==> src/rtl/multiplier_pkg.sv <==
// multiplier_pkg: shared widths and state encoding for the Montgomery blocks
package multiplier_pkg;
  localparam int DATA_LENGTH = 64;
  localparam int MTD_CNT_W = $clog2(DATA_LENGTH) + 1;
  typedef enum logic [1:0] {MTD_IDLE, MTD_RUN, MTD_DONE} mtd_state_e;
endpackage

==> src/rtl/mod_double_sub.sv <==
// mod_double_sub: one modular doubling step, t -> (2t >= q ? 2t - q : 2t)
module mod_double_sub #(
  parameter int W = 65
) (
  input  logic [W-1:0] t_i,
  input  logic [W-1:0] q_i,
  output logic [W-1:0] t_o
);
  logic [W-1:0] t2;
  always_comb begin
    t2  = {t_i[W-2:0], 1'b0};
    t_o = (t2 >= q_i) ? t2 - q_i : t2;
  end
endmodule

==> src/rtl/montgomery_to_domain.sv <==
// montgomery_to_domain: iterative x*2^q_bl mod q, one modular doubling per cycle
// Optional MONT_TO_DOMAIN_CHECK_EN adds err_o flagging illegal operands at accept.
module montgomery_to_domain #(
  parameter int DATA_LENGTH = multiplier_pkg::DATA_LENGTH,
  parameter int CNT_W = $clog2(DATA_LENGTH) + 1
) (
  input  logic                   clk_i,
  input  logic                   rst_i,
  input  logic                   start_i,
  input  logic [DATA_LENGTH-1:0] x_i,
  input  logic [DATA_LENGTH-1:0] q_i,
  input  logic [DATA_LENGTH-1:0] q_bl_i,
  output logic [DATA_LENGTH-1:0] result_o,
  output logic                   valid_o,
`ifdef MONT_TO_DOMAIN_CHECK_EN
  output logic                   busy_o,
  output logic                   err_o
`else
  output logic                   busy_o
`endif
);
  import multiplier_pkg::*;
  mtd_state_e state_q, state_d;
  logic [DATA_LENGTH:0] t_q, t_d, step;
  logic [DATA_LENGTH-1:0] q_q, q_d, result_q, result_d;
  logic [CNT_W-1:0] cnt_q, cnt_d, qbl_lo;
  mod_double_sub #(.W(DATA_LENGTH + 1)) u_step (
    .t_i(t_q),
    .q_i({1'b0, q_q}),
    .t_o(step)
  );
  assign qbl_lo = q_bl_i[CNT_W-1:0];
`ifdef MONT_TO_DOMAIN_CHECK_EN
  logic err_q, err_d, bad_in;
  assign bad_in = !q_i[0] || q_i == '0 || x_i >= q_i ||
                  q_bl_i >= DATA_LENGTH || (q_i >> q_bl_i) != '0;
  assign err_o = err_q;
`else
  logic unused_qbl;
  assign unused_qbl = ^q_bl_i[DATA_LENGTH-1:CNT_W];
`endif
  always_comb begin
    state_d  = state_q;
    t_d      = t_q;
    q_d      = q_q;
    cnt_d    = cnt_q;
    result_d = result_q;
`ifdef MONT_TO_DOMAIN_CHECK_EN
    err_d    = err_q;
`endif
    if (state_q == MTD_RUN) begin
      t_d   = step;
      cnt_d = cnt_q - CNT_W'(1);
      if (cnt_q == CNT_W'(1)) begin
        state_d  = MTD_DONE;
        result_d = step[DATA_LENGTH-1:0];
      end
    end else if (start_i) begin
      t_d     = {1'b0, x_i};
      q_d     = q_i;
      cnt_d   = qbl_lo;
      state_d = (qbl_lo == '0) ? MTD_DONE : MTD_RUN;
      result_d = (qbl_lo == '0) ? x_i : result_q;
`ifdef MONT_TO_DOMAIN_CHECK_EN
      err_d   = bad_in;
`endif
    end else begin
      state_d = MTD_IDLE;
    end
  end
  always_ff @(posedge clk_i) begin
    if (rst_i) begin
      state_q  <= MTD_IDLE;
      t_q      <= '0;
      q_q      <= '0;
      cnt_q    <= '0;
      result_q <= '0;
`ifdef MONT_TO_DOMAIN_CHECK_EN
      err_q    <= 1'b0;
`endif
    end else begin
      state_q  <= state_d;
      t_q      <= t_d;
      q_q      <= q_d;
      cnt_q    <= cnt_d;
      result_q <= result_d;
`ifdef MONT_TO_DOMAIN_CHECK_EN
      err_q    <= err_d;
`endif
    end
  end
  assign result_o = result_q;
  assign valid_o  = state_q == MTD_DONE;
  assign busy_o   = state_q == MTD_RUN;
endmodule

==> config.mk <==
export PLATFORM = ihp-sg13g2
export DESIGN_NAME = montgomery_to_domain
export DESIGN_NICKNAME = d
export VERILOG_FILES = /design/src/rtl/multiplier_pkg.sv /design/src/rtl/mod_double_sub.sv /design/src/rtl/montgomery_to_domain.sv
export SDC_FILE = /design/constraint.sdc
export NUM_CORES = 1
export LEC_CHECK = 0
export ABC_AREA = 1
export BUFFER_PORTS_ARGS = -buffer_cell sg13g2_buf_2
export CAP_MARGIN = 20
export CORE_ASPECT_RATIO = 1.2
export CORE_MARGIN = 20
export CORE_UTILIZATION = 50
export DETAILED_ROUTE_END_ITERATION = 12
export PLACE_DENSITY = 0.75
export SYNTH_ARGS = -nofsm -noshare
export SYNTH_HDL_FRONTEND = slang
export SYNTH_SLANG_ARGS = --single-unit
export TNS_END_PERCENT = 20
==> constraint.sdc <==
create_clock -name clk_i -period 5.33 [get_ports clk_i]
set_input_delay 1.066 -clock clk_i [delete_from_list [all_inputs] [get_ports clk_i]]
set_output_delay 1.066 -clock clk_i [all_outputs]
set_load 0.02 [all_outputs]
==> Word level (Yosys, flattened, before mapping) <==
Cells that the tools add are included.
Widths: inputs -> output; s select.
{ "classes": {"addsub": 2, "n_bitwise": 1, "muxes": 13, "eq_ne": 4, "reduce_logical": 5, "n_lt_le_gt_ge": 1} }
{ "ops": {"columns": ["cell", "n"], "rows": [
  ["$mux 64", 7],
  ["$ge 65x64->1", 1],
  ["$sub 64x64->64", 1],
  ["$mux 7", 2],
  ["$mux 2", 4],
  ["$eq 7x1->1 const B", 1],
  ["$logic_not 7->1", 1],
  ["$sub 7x1->7 const B", 1],
  ["$reduce_bool 2->1", 2],
  ["$reduce_and 3->1", 1],
  ["$eq 2x1->1 const B", 1],
  ["$eq 2x2->1 const B", 1],
  ["$ne 2x1->1 const B", 1],
  ["$reduce_and 2->1", 1],
  ["$not 1->1", 1]
]} }
{ "word_totals": {"word_cells": 31, "input_bits": 195, "out_inout_bits": 66, "regBits": 201} }

==> Logic depth before layout (Yosys ltp) <==
Gate-level depths: netlist (run 1).
{ "logic_depth": {"word_depth": 4, "mapped_depth": 40} }

==> Modules after synthesis <==
Synthesis (run 1) repeated with hierarchy kept, for this count alone.
{ "unflattened": {"hier_cells": 2175, "hier_area_um2": 26600.7} }
{ "modules_own_cells": {"columns": ["module", "seq_area_each_um2", "cells_per_inst", "n_inst", "area_per_inst_um2"], "rows": [
  ["montgomery_to_domain", 9895.7, 1124, 1, 18060.3],
  ["mod_double_sub", 0.0, 1051, 1, 8540.3]
]} }

==> Worst setup path after synthesis (run 1) <==
No wires, ideal clock.
{ "synth_timing": {"path_type": "reg-to-reg", "from": "register q_q[3]", "to": "register t_q[62]", "path_slack_ns": 3.055, "path_buffers": 1, "stages_incl_launch_ff": 40, "required_ns": 5.212, "arrival_time_ns": 2.157, "period_less_slack_ns": 2.275, "setup_ns": 0.118, "cell_sequence": "dfrbpq_1 -> buf_8 -> xor2_1 -> nor2_2 -> nand2_2 -> nand2_2 -> nand2_2 -> nand2_2 -> nand2_2 -> nand2_2 -> nand2_2 -> nand2_2 -> nand2_2 -> nand2_2 -> nand2_2 -> nand2_2 -> nand2_2 -> nand2_2 -> (+4 left out) -> nand2_2 -> nand2_2 -> nand2_2 -> nand2_2 -> nand2_2 -> nand2_2 -> nand2_2 -> nand2_2 -> nand2_2 -> nand2_2 -> nand2_2 -> nand2_2 -> nand2_2 -> nand3_1 -> nand2_2 -> nand2_2 -> nor2b_2 -> nor2b_1"} }
{ "synth_between": {"elab_chain_len": 3, "word_cells_on_any_way": 4} }
{ "synth_lines": {"columns": ["item", "line_no", "text"], "rows": [
  ["start: declaration", "montgomery_to_domain.sv:25", "logic [DATA_LENGTH-1:0] q_q, q_d, result_q, result_d;"],
  ["start signal: assignment", "montgomery_to_domain.sv:84", "q_q <= q_d;"],
  ["$sub 64x64->64 / $ge 65x64->1 (equally long branches)", "mod_double_sub.sv:12", "t_o = (t2 >= q_i) ? t2 - q_i : t2;"],
  ["$mux 64 (*)", "mod_double_sub.sv:12", null],
  ["$mux 64 (*)", "montgomery_to_domain.sv:51", "if (state_q == MTD_RUN) begin"],
  ["end signal: assignment", "montgomery_to_domain.sv:83", "t_q <= t_d;"],
  ["end: declaration", "montgomery_to_domain.sv:24", "logic [DATA_LENGTH:0] t_q, t_d, step;"]
]} }
Mark *: on every way between the ends. The rest lies on a longest branch, timed or not.
A chain may end at the register's enable or synchronous reset.

==> Worst setup path in the final report (run 1) <==
{ "layout_timing": {"from": "register t_q[18]", "to": "register t_q[37]"} }
{ "layout_between": {"elab_chain_len": 3, "word_cells_on_any_way": 4} }
{ "layout_lines": {"columns": ["item", "line_no"], "rows": [
  ["$sub 64x64->64 / $ge 65x64->1 (equally long branches)", "mod_double_sub.sv:12"],
  ["$mux 64 (*)", "mod_double_sub.sv:12"],
  ["$mux 64 (*)", "montgomery_to_domain.sv:51"]
]} }
Marked as above.

==> metrics.txt, run 1 <==
Overall Power=4.84 mW; fin. max-slew vios=0; fmax=320 MHz; ant diodes=0; Leak=1260 nW; DR vias/cell=5.65; RePlAce Congestion=0.557; RSZ-0062 raised after global routing=false; Mapped Cells=1889; post-cts sizing count=0; Worst-path clk slew=30 ps; placed insts=2320; fin crit share=0.587; Rel. slew slack=0.805; post-CTS setup buffer count=0; First-pass DRT Iterations=4; crit path launch type=flop; Primary FF master, synth=dfrbpq_1; CP Data Arrival Time=3300 ps; vias in the first global route=13144; port bufs=203; GR Util All Layers=0.102; sequential element share of the synthesized area=0.411; CTS root buffer=buf_8; pwr dens=168 mW/mm^2; Post-DP HPWL=45000 um; Synth area leader=dfrbpq_1; Worst Max-Slew Pin Slew=489 ps; top-count cell post-synth=a21oi_1; Initial Util=0.513; final hold vios=0; design area=0.0288 mm^2; IR drop worst, VDD=0.00315 V; Synth area leaders=dfrbpq_1, a21oi_1, o21ai_1; Syn. warnings=1; Setup crit end kind=flop; share of the synthesized area in the top cell type=0.411; Clock Latency Late Sink=310 ps; maximum fanout along the worst path=8; Nets=2548; setup TNS=0 ps; critical path class=flop to flop; Yosys reg bits=201; Max Buffers Root-to-Sink=3; min Tclk post-route=3130 ps; Synth top cells by count=a21oi_1, inv_1, nor2_1, o21ai_1, dfrbpq_1; hold depth=2; CTS tree=done; Die H=280 um; worst hold path type=flop to flop; largest net degree at the start of global routing=9; Yosys cell types=32; initial DRC count=564; cell area after synthesis=0.0239 mm^2; status=finished clean; placed inst area=0.0274 mm^2; cell row count=62; area delta synth->final=20.4%; DR WL/cell=22.9 um; Setup WS pre-CTS=2200 ps; fill cell count=2589; DRT antenna net count=0; max-fanout violation count=0; depth of the most critical reg-to-reg path=26; io pins=261; total CTS buffers=31; wire length of the first global-routing pass=82400 um; CP required=5510 ps; die footprint=0.0670 mm^2; Max Cap Viol=0; H-tree levels=2; gr ovfl total=0; wirelength, routed=53900 um; Cell Count, Final, Fillers Out=2355; # DRC=0; tap cells=0; core region area=0.0467 mm^2; CTS Sinks=201; PnR worst setup slack=2200 ps; antenna violations before repair=0; cts hold-fix bufs=0; Worst R2R Setup Slack=2200 ps; final setup violation count=0; Clock Skews=8.18 ps; width of the die=240 um; Vias=13295; ratio of cells with drive above 1 in the final layout=0.153; Synth Area per Inst=12.7 um^2
==> layout by cell type (no fill, tap or decap), types with 79 or more instances in the layout <==
master,Yosys,layout
inv_1,298,299
dfrbpq_1,201,201
nor2_1,263,263
buf_1,88,129
tiehi,1,201
o21ai_1,228,228
a21oi_1,353,353
nand2_1,113,113
nand2_2,79,79
buf_2,11,204
==> registers in the layout, summed over array words and instances, names as in the netlist <==
name      cells
result_o     64
t_q          64
state_q       2
cnt_q         7
q_q          64
==> stage by stage <==
stage | hold slack [ps] | utilization
global route | 322 | 0.617
CTS | 304 | 0.617
finish | 302 | 0.617
detailed placement | 296 | 0.586
floorplan | 280 | -
global placement | 290 | 0.586
==> final cells by class <==
class,count,area (um^2),area share
clock inverters,1,5.44,0.000189
repair buffers,333,2790,0.0967
clock buffers,34,1430,0.0498
multi-input cells,1275,11600,0.401
inverters,310,1710,0.0594
tie cells,201,1460,0.0506
flip-flops and latches,201,9850,0.342
==> path summary, 6_finish.rpt <==
kind / from / to
hold reg to reg: q_q[56] / q_q[56]
hold / removal: q_q[56] / q_q[56]
setup reg to reg: t_q[18] / t_q[37]
setup / recovery: t_q[18] / t_q[37]
==> critical path, cell delays in order, from the launching register on <==
cell	delay (ps)
dfrbpq_1	200
inv_1	60
nor2_1	110
nor2_1	90
inv_1	60
nor2_1	70
inv_1	40
o21ai_1	70
a221oi_1	180
nor2_1	70
nor3_1	120
nand2_1	90
nand2_1	50
a21oi_1	60
o21ai_1	110
nand2_1	70
a21oi_1	90
nand3b_1	90
nand2_1	80
inv_2	90
buf_1	200
buf_1	220
buf_1	200
buf_1	210
nand2_1	80
a22oi_1	180
a21oi_1	110
==> cell families after synthesis <==
| logic type | Yosys count | synth area share |
|---|---|---|
| buffers and inverters | 412 | 0.105 |
| xor gates and xnor gates | 41 | 0.0249 |
| DFF | 201 | 0.411 |
| other | 1 | 0.000303 |
| AOI/OAI and AO/OA | 665 | 0.261 |
| and+or+nand+nor | 569 | 0.198 |
==> power breakdown <==
group | switching, mW | total (mW) | internal [mW]
logic | 0.798 | 1.21 | 0.415
clock network | 0.455 | 1.31 | 0.854
registers | 0.0673 | 2.31 | 2.25
total | 1.32 | 4.84 | 3.51
==> per-layer routing <==
metal	wire length, um	up-vias	GRT usage
Metal3	22700	297	0.158
Metal4	1820	0	0
Metal1	-	7042	-
Metal5	0	-	0
Metal2	29400	5956	0.264
No activity file was read; power rests on OpenSTA's default activity.
==> run 2: changes to the inputs <==
PLACE_DENSITY = 0.78   (was 0.75)
clock period = 2.8 ns   (was 5.33 ns; I/O delays follow)
==> metrics.txt, run 2 (synthesized netlist as in run 1, its figures left out) <==
Worst R2R Setup Slack=240 ps (was 2200 ps); gr ovfl total=0 (unchanged); RePlAce Congestion=0.564 (was 0.557); design area=0.0292 mm^2 (was 0.0288 mm^2); CTS Sinks=201 (unchanged); wirelength, routed=54800 um (was 53900 um); Max Buffers Root-to-Sink=3 (unchanged); Initial Util=0.513 (unchanged); fin. max-slew vios=0 (unchanged); fin crit share=0.915 (was 0.587); max-fanout violation count=0 (unchanged); antenna violations before repair=0 (unchanged); core region area=0.0467 mm^2 (unchanged); Worst Max-Slew Pin Slew=363 ps (was 489 ps); total CTS buffers=31 (unchanged); largest net degree at the start of global routing=9 (unchanged); GR Util All Layers=0.104 (was 0.102); # DRC=0 (unchanged); Leak=1230 nW (was 1260 nW); First-pass DRT Iterations=4 (unchanged); most common cell after layout, fill and taps aside=a21oi_1 (unchanged); worst hold path type=flop to flop (unchanged); Vias=13513 (was 13295); final hold vios=0 (unchanged); Worst-path clk slew=30 ps (about the same); IR drop worst, VDD=0.00749 V (was 0.00315 V); Nets=2582 (was 2548); H-tree levels=2 (unchanged); Post-DP HPWL=45400 um (was 45000 um); ant diodes=0 (unchanged); io pins=261 (unchanged); commonest cells after routing, fill and taps aside=a21oi_1, inv_1, nor2_1 (unchanged); vias in the first global route=13291 (was 13144); port bufs=203 (unchanged); fmax=390 MHz (was 320 MHz); wire length of the first global-routing pass=84200 um (was 82400 um); CTS tree=done (unchanged); pwr dens=318 mW/mm^2 (was 168 mW/mm^2); DR WL/cell=22.9 um (about the same); ratio of cells with drive above 1 in the final layout=0.167 (was 0.153); placed inst area=0.0275 mm^2 (was 0.0274 mm^2); Worst Hold Slack=303 ps (was 302 ps); Clock Skews=8.00 ps (was 8.18 ps); Rel. slew slack=0.855 (was 0.805); Die H=280 um (unchanged); CTS root buffer=buf_8 (unchanged); cell row count=62 (unchanged); CP max-delay cell=dfrbpq_1 (was buf_1); status=finished clean (unchanged); Overall Power=9.29 mW (was 4.84 mW); CP peak stage delay=200 ps (was 220 ps); crit path launch type=flop (unchanged); CP required=2980 ps (was 5510 ps); Max Cap Viol=0 (unchanged); maximum fanout along the worst path=4 (was 8); critical path buffer and inverter count=2 (was 8); min Tclk post-route=2560 ps (was 3130 ps); width of the die=240 um (unchanged); PnR worst setup slack=238 ps (was 2200 ps); critical path class=flop to flop (unchanged); cts hold-fix bufs=0 (unchanged); CP Data Arrival Time=2740 ps (was 3300 ps); Clock Latency Late Sink=300 ps (was 310 ps); Worst path most repeated cell=nand2_2 (was nand2_1); final setup violation count=0 (unchanged); initial DRC count=621 (was 564); critical path's top delay family=simple AND/OR/NAND/NOR gates (was buffers and inverters); die footprint=0.0670 mm^2 (unchanged); Setup WS pre-CTS=174 ps (was 2200 ps); tap cells=0 (unchanged); Setup crit end kind=flop (unchanged); DR vias/cell=5.66 (was 5.65); DRT antenna net count=0 (unchanged); area delta synth->final=22.0% (was 20.4%)
## run 2: changes by cell type in the layout (fill, tap and decap cells not counted), moves of 3 or more
cell / previous run / this run
nor2_1: 263 / 258
dfrbpq_1: 201 / 198
nor2_2: 19 / 24
dfrbpq_2: 0 / 3
buf_1: 129 / 139
buf_4: 0 / 6
buf_2: 204 / 222
## run 2: cell type report
cell class	instances	area, um^2
clock buffer	34	1430
clock inverter	1	5.44
fill	2599	17500
inverter	310	1710
multi-input combinational	1275	11600
sequential	201	9850
tie	201	1460
timing repair buffer	367	3110
## run 2: final timing paths
kind / from / endpoint / depth (start not counted)
min: q_q[38] / q_q[38] / 2
max reg2reg: t_q[4] / result_o[46] / 38
max: t_q[4] / result_o[46] / 38
min reg2reg: q_q[38] / q_q[38] / 2
## run 2: stage by stage
| step | utilization | cells | setup TNS, ps |
|---|---|---|---|
| 2_1_floorplan | - | 2089 | 0 |
| 3_3_place_gp | 0.590 | 2337 | 0 |
| 3_5_place_dp | 0.590 | 2337 | 0 |
| 4_1_cts | 0.621 | 2372 | 0 |
| 5_1_grt | 0.625 | 2389 | -1.97 |
| 6_report | 0.625 | 2389 | 0 |
## run 2: worst register-to-register path: cells and delay by family, from the launching register on
| family | cells | stage delay, ps |
|---|---|---|
| buffers and inverters | 2 | 140 |
| flip-flops | 1 | 200 |
| AND/OR/NAND/NOR | 36 | 2100 |
## run 2: power by group
part	internal (mW)	total (mW)	switching [mW]
clock	1.63	2.49	0.860
sequential	4.28	4.41	0.132
combinational	0.852	2.39	1.54
total	6.76	9.29	2.53
## run 2: metal layers
metal / track usage / vias up / wire length, um
Metal1: - / 7112 / -
Metal2: 0.271 / 6041 / 29800
Metal5: 0 / - / 10
Metal4: 0 / 2 / 2040
Metal3: 0.159 / 358 / 22900
## run 2: timing repair
action                     4_1_cts  5_1_grt
gates resized for setup          0       26
setup endpoints to repair        0      107
hold endpoints to repair         0        0
setup buffers                    0       17
==> run 3: changes to the inputs <==
ABC_AREA = default   (was 1)
PLACE_DENSITY = 0.74   (was 0.78)
RECOVER_POWER = 25   (was default)
==> metrics.txt, run 3 <==
status=finished clean (unchanged); xor/xnor cell area share of the yosys netlist=0.0675 (was 0.0249); Leak=1600 nW (was 1230 nW); Rel. slew slack=0.758 (was 0.855); critical path class=flop to flop (unchanged); Cell Chain, Critical Path=or2_1 -> a21o_1 -> a221oi_1 -> o21ai_1 -> and3_1 -> a221oi_1 -> buf_1 -> nor4_2 -> buf_1 -> a221oi_1 -> nor3_1 -> mux2_1 -> xor2_1 -> o21ai_1 -> a21oi_1; GR Util All Layers=0.113 (was 0.104); mux cell area share after synthesis=0.0170 (was 0); H-tree levels=2 (unchanged); wire length of the first global-routing pass=106000 um (was 84200 um); port bufs=203 (unchanged); commonest cells after routing, fill and taps aside=nand2_1, buf_1, a21oi_1 (was a21oi_1, inv_1, nor2_1); maximum fanout along the worst path=5 (was 4); Synth area leaders=dfrbpq_1, nand2_1, a21oi_1 (was dfrbpq_1, a21oi_1, o21ai_1); final core occ=0.580 (was 0.625); fin. max-slew vios=0 (unchanged); Nets=2804 (was 2582); fill cell count=3276 (was 2599); Worst path most repeated cell=a221oi_1 (was nand2_2); final setup violation count=0 (unchanged); Overall Power=9.60 mW (was 9.29 mW); Clock Skews=16.4 ps (was 8.00 ps); Syn. warnings=1 (unchanged); cts hold-fix bufs=0 (unchanged); worst hold path type=flop to flop (unchanged); core region area=0.0563 mm^2 (was 0.0467 mm^2); Synth top cells by count=nand2_1, a21oi_1, dfrbpq_1, o21ai_1, nor2_1 (was a21oi_1, inv_1, nor2_1, o21ai_1, dfrbpq_1); Clock Latency Late Sink=320 ps (was 300 ps); Cell Count, Final, Fillers Out=2611 (was 2389); width of the die=259 um (was 240 um); Yosys cell types=37 (was 32); HP Start=result_o[62] (was q_q[38]); Vias=16190 (was 13513); Simple-Gate Fraction of Synth Area=0.302 (was 0.198); crit path from=q_q[1] (was t_q[4]); max-fanout violation count=0 (unchanged); First-pass DRT Iterations=4 (unchanged); min Tclk post-route=2640 ps (was 2560 ps); CTS Sinks=201 (unchanged); ratio of cells with drive above 1 in the final layout=0.0781 (was 0.167); most common cell after layout, fill and taps aside=nand2_1 (was a21oi_1); gr ovfl total=0 (unchanged); largest net degree at the start of global routing=9 (unchanged); fmax=378 MHz (was 390 MHz); Initial Util=0.512 (was 0.513); DR vias/cell=6.20 (was 5.66); area delta synth->final=13.1% (was 22.0%); Worst-path clk slew=30 ps (about the same); Max Buffers Root-to-Sink=3 (unchanged); ant diodes=0 (unchanged); Reg-to-Reg Start=q_q[1] (was t_q[4]); tap cells=0 (unchanged); Max Cap Viol=0 (unchanged); Setup crit end kind=flop (unchanged); DR WL/cell=26.7 um (was 22.9 um); CTS tree=done (unchanged); top-count cell post-synth=nand2_1 (was a21oi_1); # DRC=0 (unchanged); post-synthesis compound-gate area fraction=0.177 (was 0.261); io pins=261 (unchanged); Post-DP HPWL=57500 um (was 45400 um); largest family of logic cells by synthesized area=simple AND/OR/NAND/NOR gates (was compound AO/OA/AOI/OAI gates); RePlAce Congestion=0.542 (was 0.564); die footprint=0.0785 mm^2 (was 0.0670 mm^2); initial DRC count=1081 (was 621); DRT antenna net count=0 (unchanged); Mapped Cells=2245 (was 1889); fin crit share=0.944 (was 0.915); total CTS buffers=31 (unchanged); CP required=2980 ps (about the same); Synth Area per Inst=12.8 um^2 (was 12.7 um^2); crit path launch type=flop (unchanged); Die H=303 um (was 280 um); Yosys reg bits=201 (unchanged); cell row count=68 (was 62); CP max-delay cell=nor3_1 (was dfrbpq_1); IR drop worst, VDD=0.00948 V (was 0.00749 V); CP Data Arrival Time=2830 ps (was 2740 ps); CTS root buffer=buf_8 (unchanged); Worst Max-Slew Pin Slew=606 ps (was 363 ps); Primary FF master, synth=dfrbpq_1 (unchanged); Synth area leader=dfrbpq_1 (unchanged); cell area after synthesis=0.0288 mm^2 (was 0.0239 mm^2); wirelength, routed=69700 um (was 54800 um); multi-input combinational cell area=0.0163 mm^2 (was 0.0116 mm^2); final hold vios=0 (unchanged); CP peak stage delay=270 ps (was 200 ps); share of the synthesized area in the top cell type=0.342 (was 0.411); RSZ-0062 raised after global routing=true; placed insts=2573 (was 2337); vias in the first global route=15404 (was 13291); pwr dens=294 mW/mm^2 (was 318 mW/mm^2); register area=0.00985 mm^2 (about the same); antenna violations before repair=0 (unchanged); sequential element share of the synthesized area=0.342 (was 0.411)
## run 3: cell types whose count changed after synthesis, moves of 78 or more
cell / previous run / this run
buf_1: 88 / 182
inv_1: 298 / 72
nor2_1: 263 / 185
nand2_2: 79 / 1
a21oi_1: 353 / 222
nand2_1: 113 / 379
nand2b_1: 7 / 105
## run 3: cells by family (layout without fill, tap and decap cells)
kind of cell / after synthesis / in the layout
mux: 27 / 27
buf+inv: 340 / 506
xor+xnor: 134 / 134
flops: 201 / 201
compound gates: 515 / 515
other cells: 1 / 201
simple gates: 1027 / 1027
## run 3: per-layer routing
metal	global-route usage	share of wire	wire length [um]
Metal2	0.300	0.53	36700
Metal3	0.164	0.41	28200
Metal4	0.00449	0.068	4710
Metal5	0	0.000043	3
## run 3: path summary, 6_finish.rpt
path	to	slack, ps	cells past startpoint
hold / removal	result_o[62]	280	2
setup / recovery	result_o[56]	160	15
setup reg to reg	result_o[56]	160	15
hold reg to reg	result_o[62]	280	2
## run 3: cell type report
cell class | instances | area share
timing repair buffer | 399 | 0.0984
sequential | 201 | 0.302
tie | 201 | 0.0447
clock buffer | 34 | 0.0439
inverter | 72 | 0.0120
clock inverter | 1 | 0.000167
multi-input combinational | 1703 | 0.499
## run 3: timing repair
action | CTS | global route
setup endpoints to repair | 0 | 15
setup buffers | 0 | 3
gates resized for setup | 0 | 6
## run 3: per-stage QoR
stage	TNS, ps	instance area, um^2	setup slack (ps)	hold slack [ps]
3_3_place_gp	0	31200	236	274
6_report	0	32600	156	284
3_5_place_dp	0	31200	186	279
2_1_floorplan	0	30300	461	273
5_1_grt	-21.6	32600	-21.6	295
4_1_cts	0	32700	165	287
## run 3: power by group
| group | internal, mW | switching [mW] | total [mW] |
|---|---|---|---|
| registers | 4.14 | 0.187 | 4.33 |
| clock network | 1.63 | 0.900 | 2.53 |
| logic | 1.13 | 1.61 | 2.74 |
## run 3: worst max-delay path: cells and delay by family (launching register included)
kind	cells	cell delay [ps]
compound gates	7	890
buf+inv	2	290
flops	1	220
xor+xnor	1	110
simple gates	4	780
mux	1	230
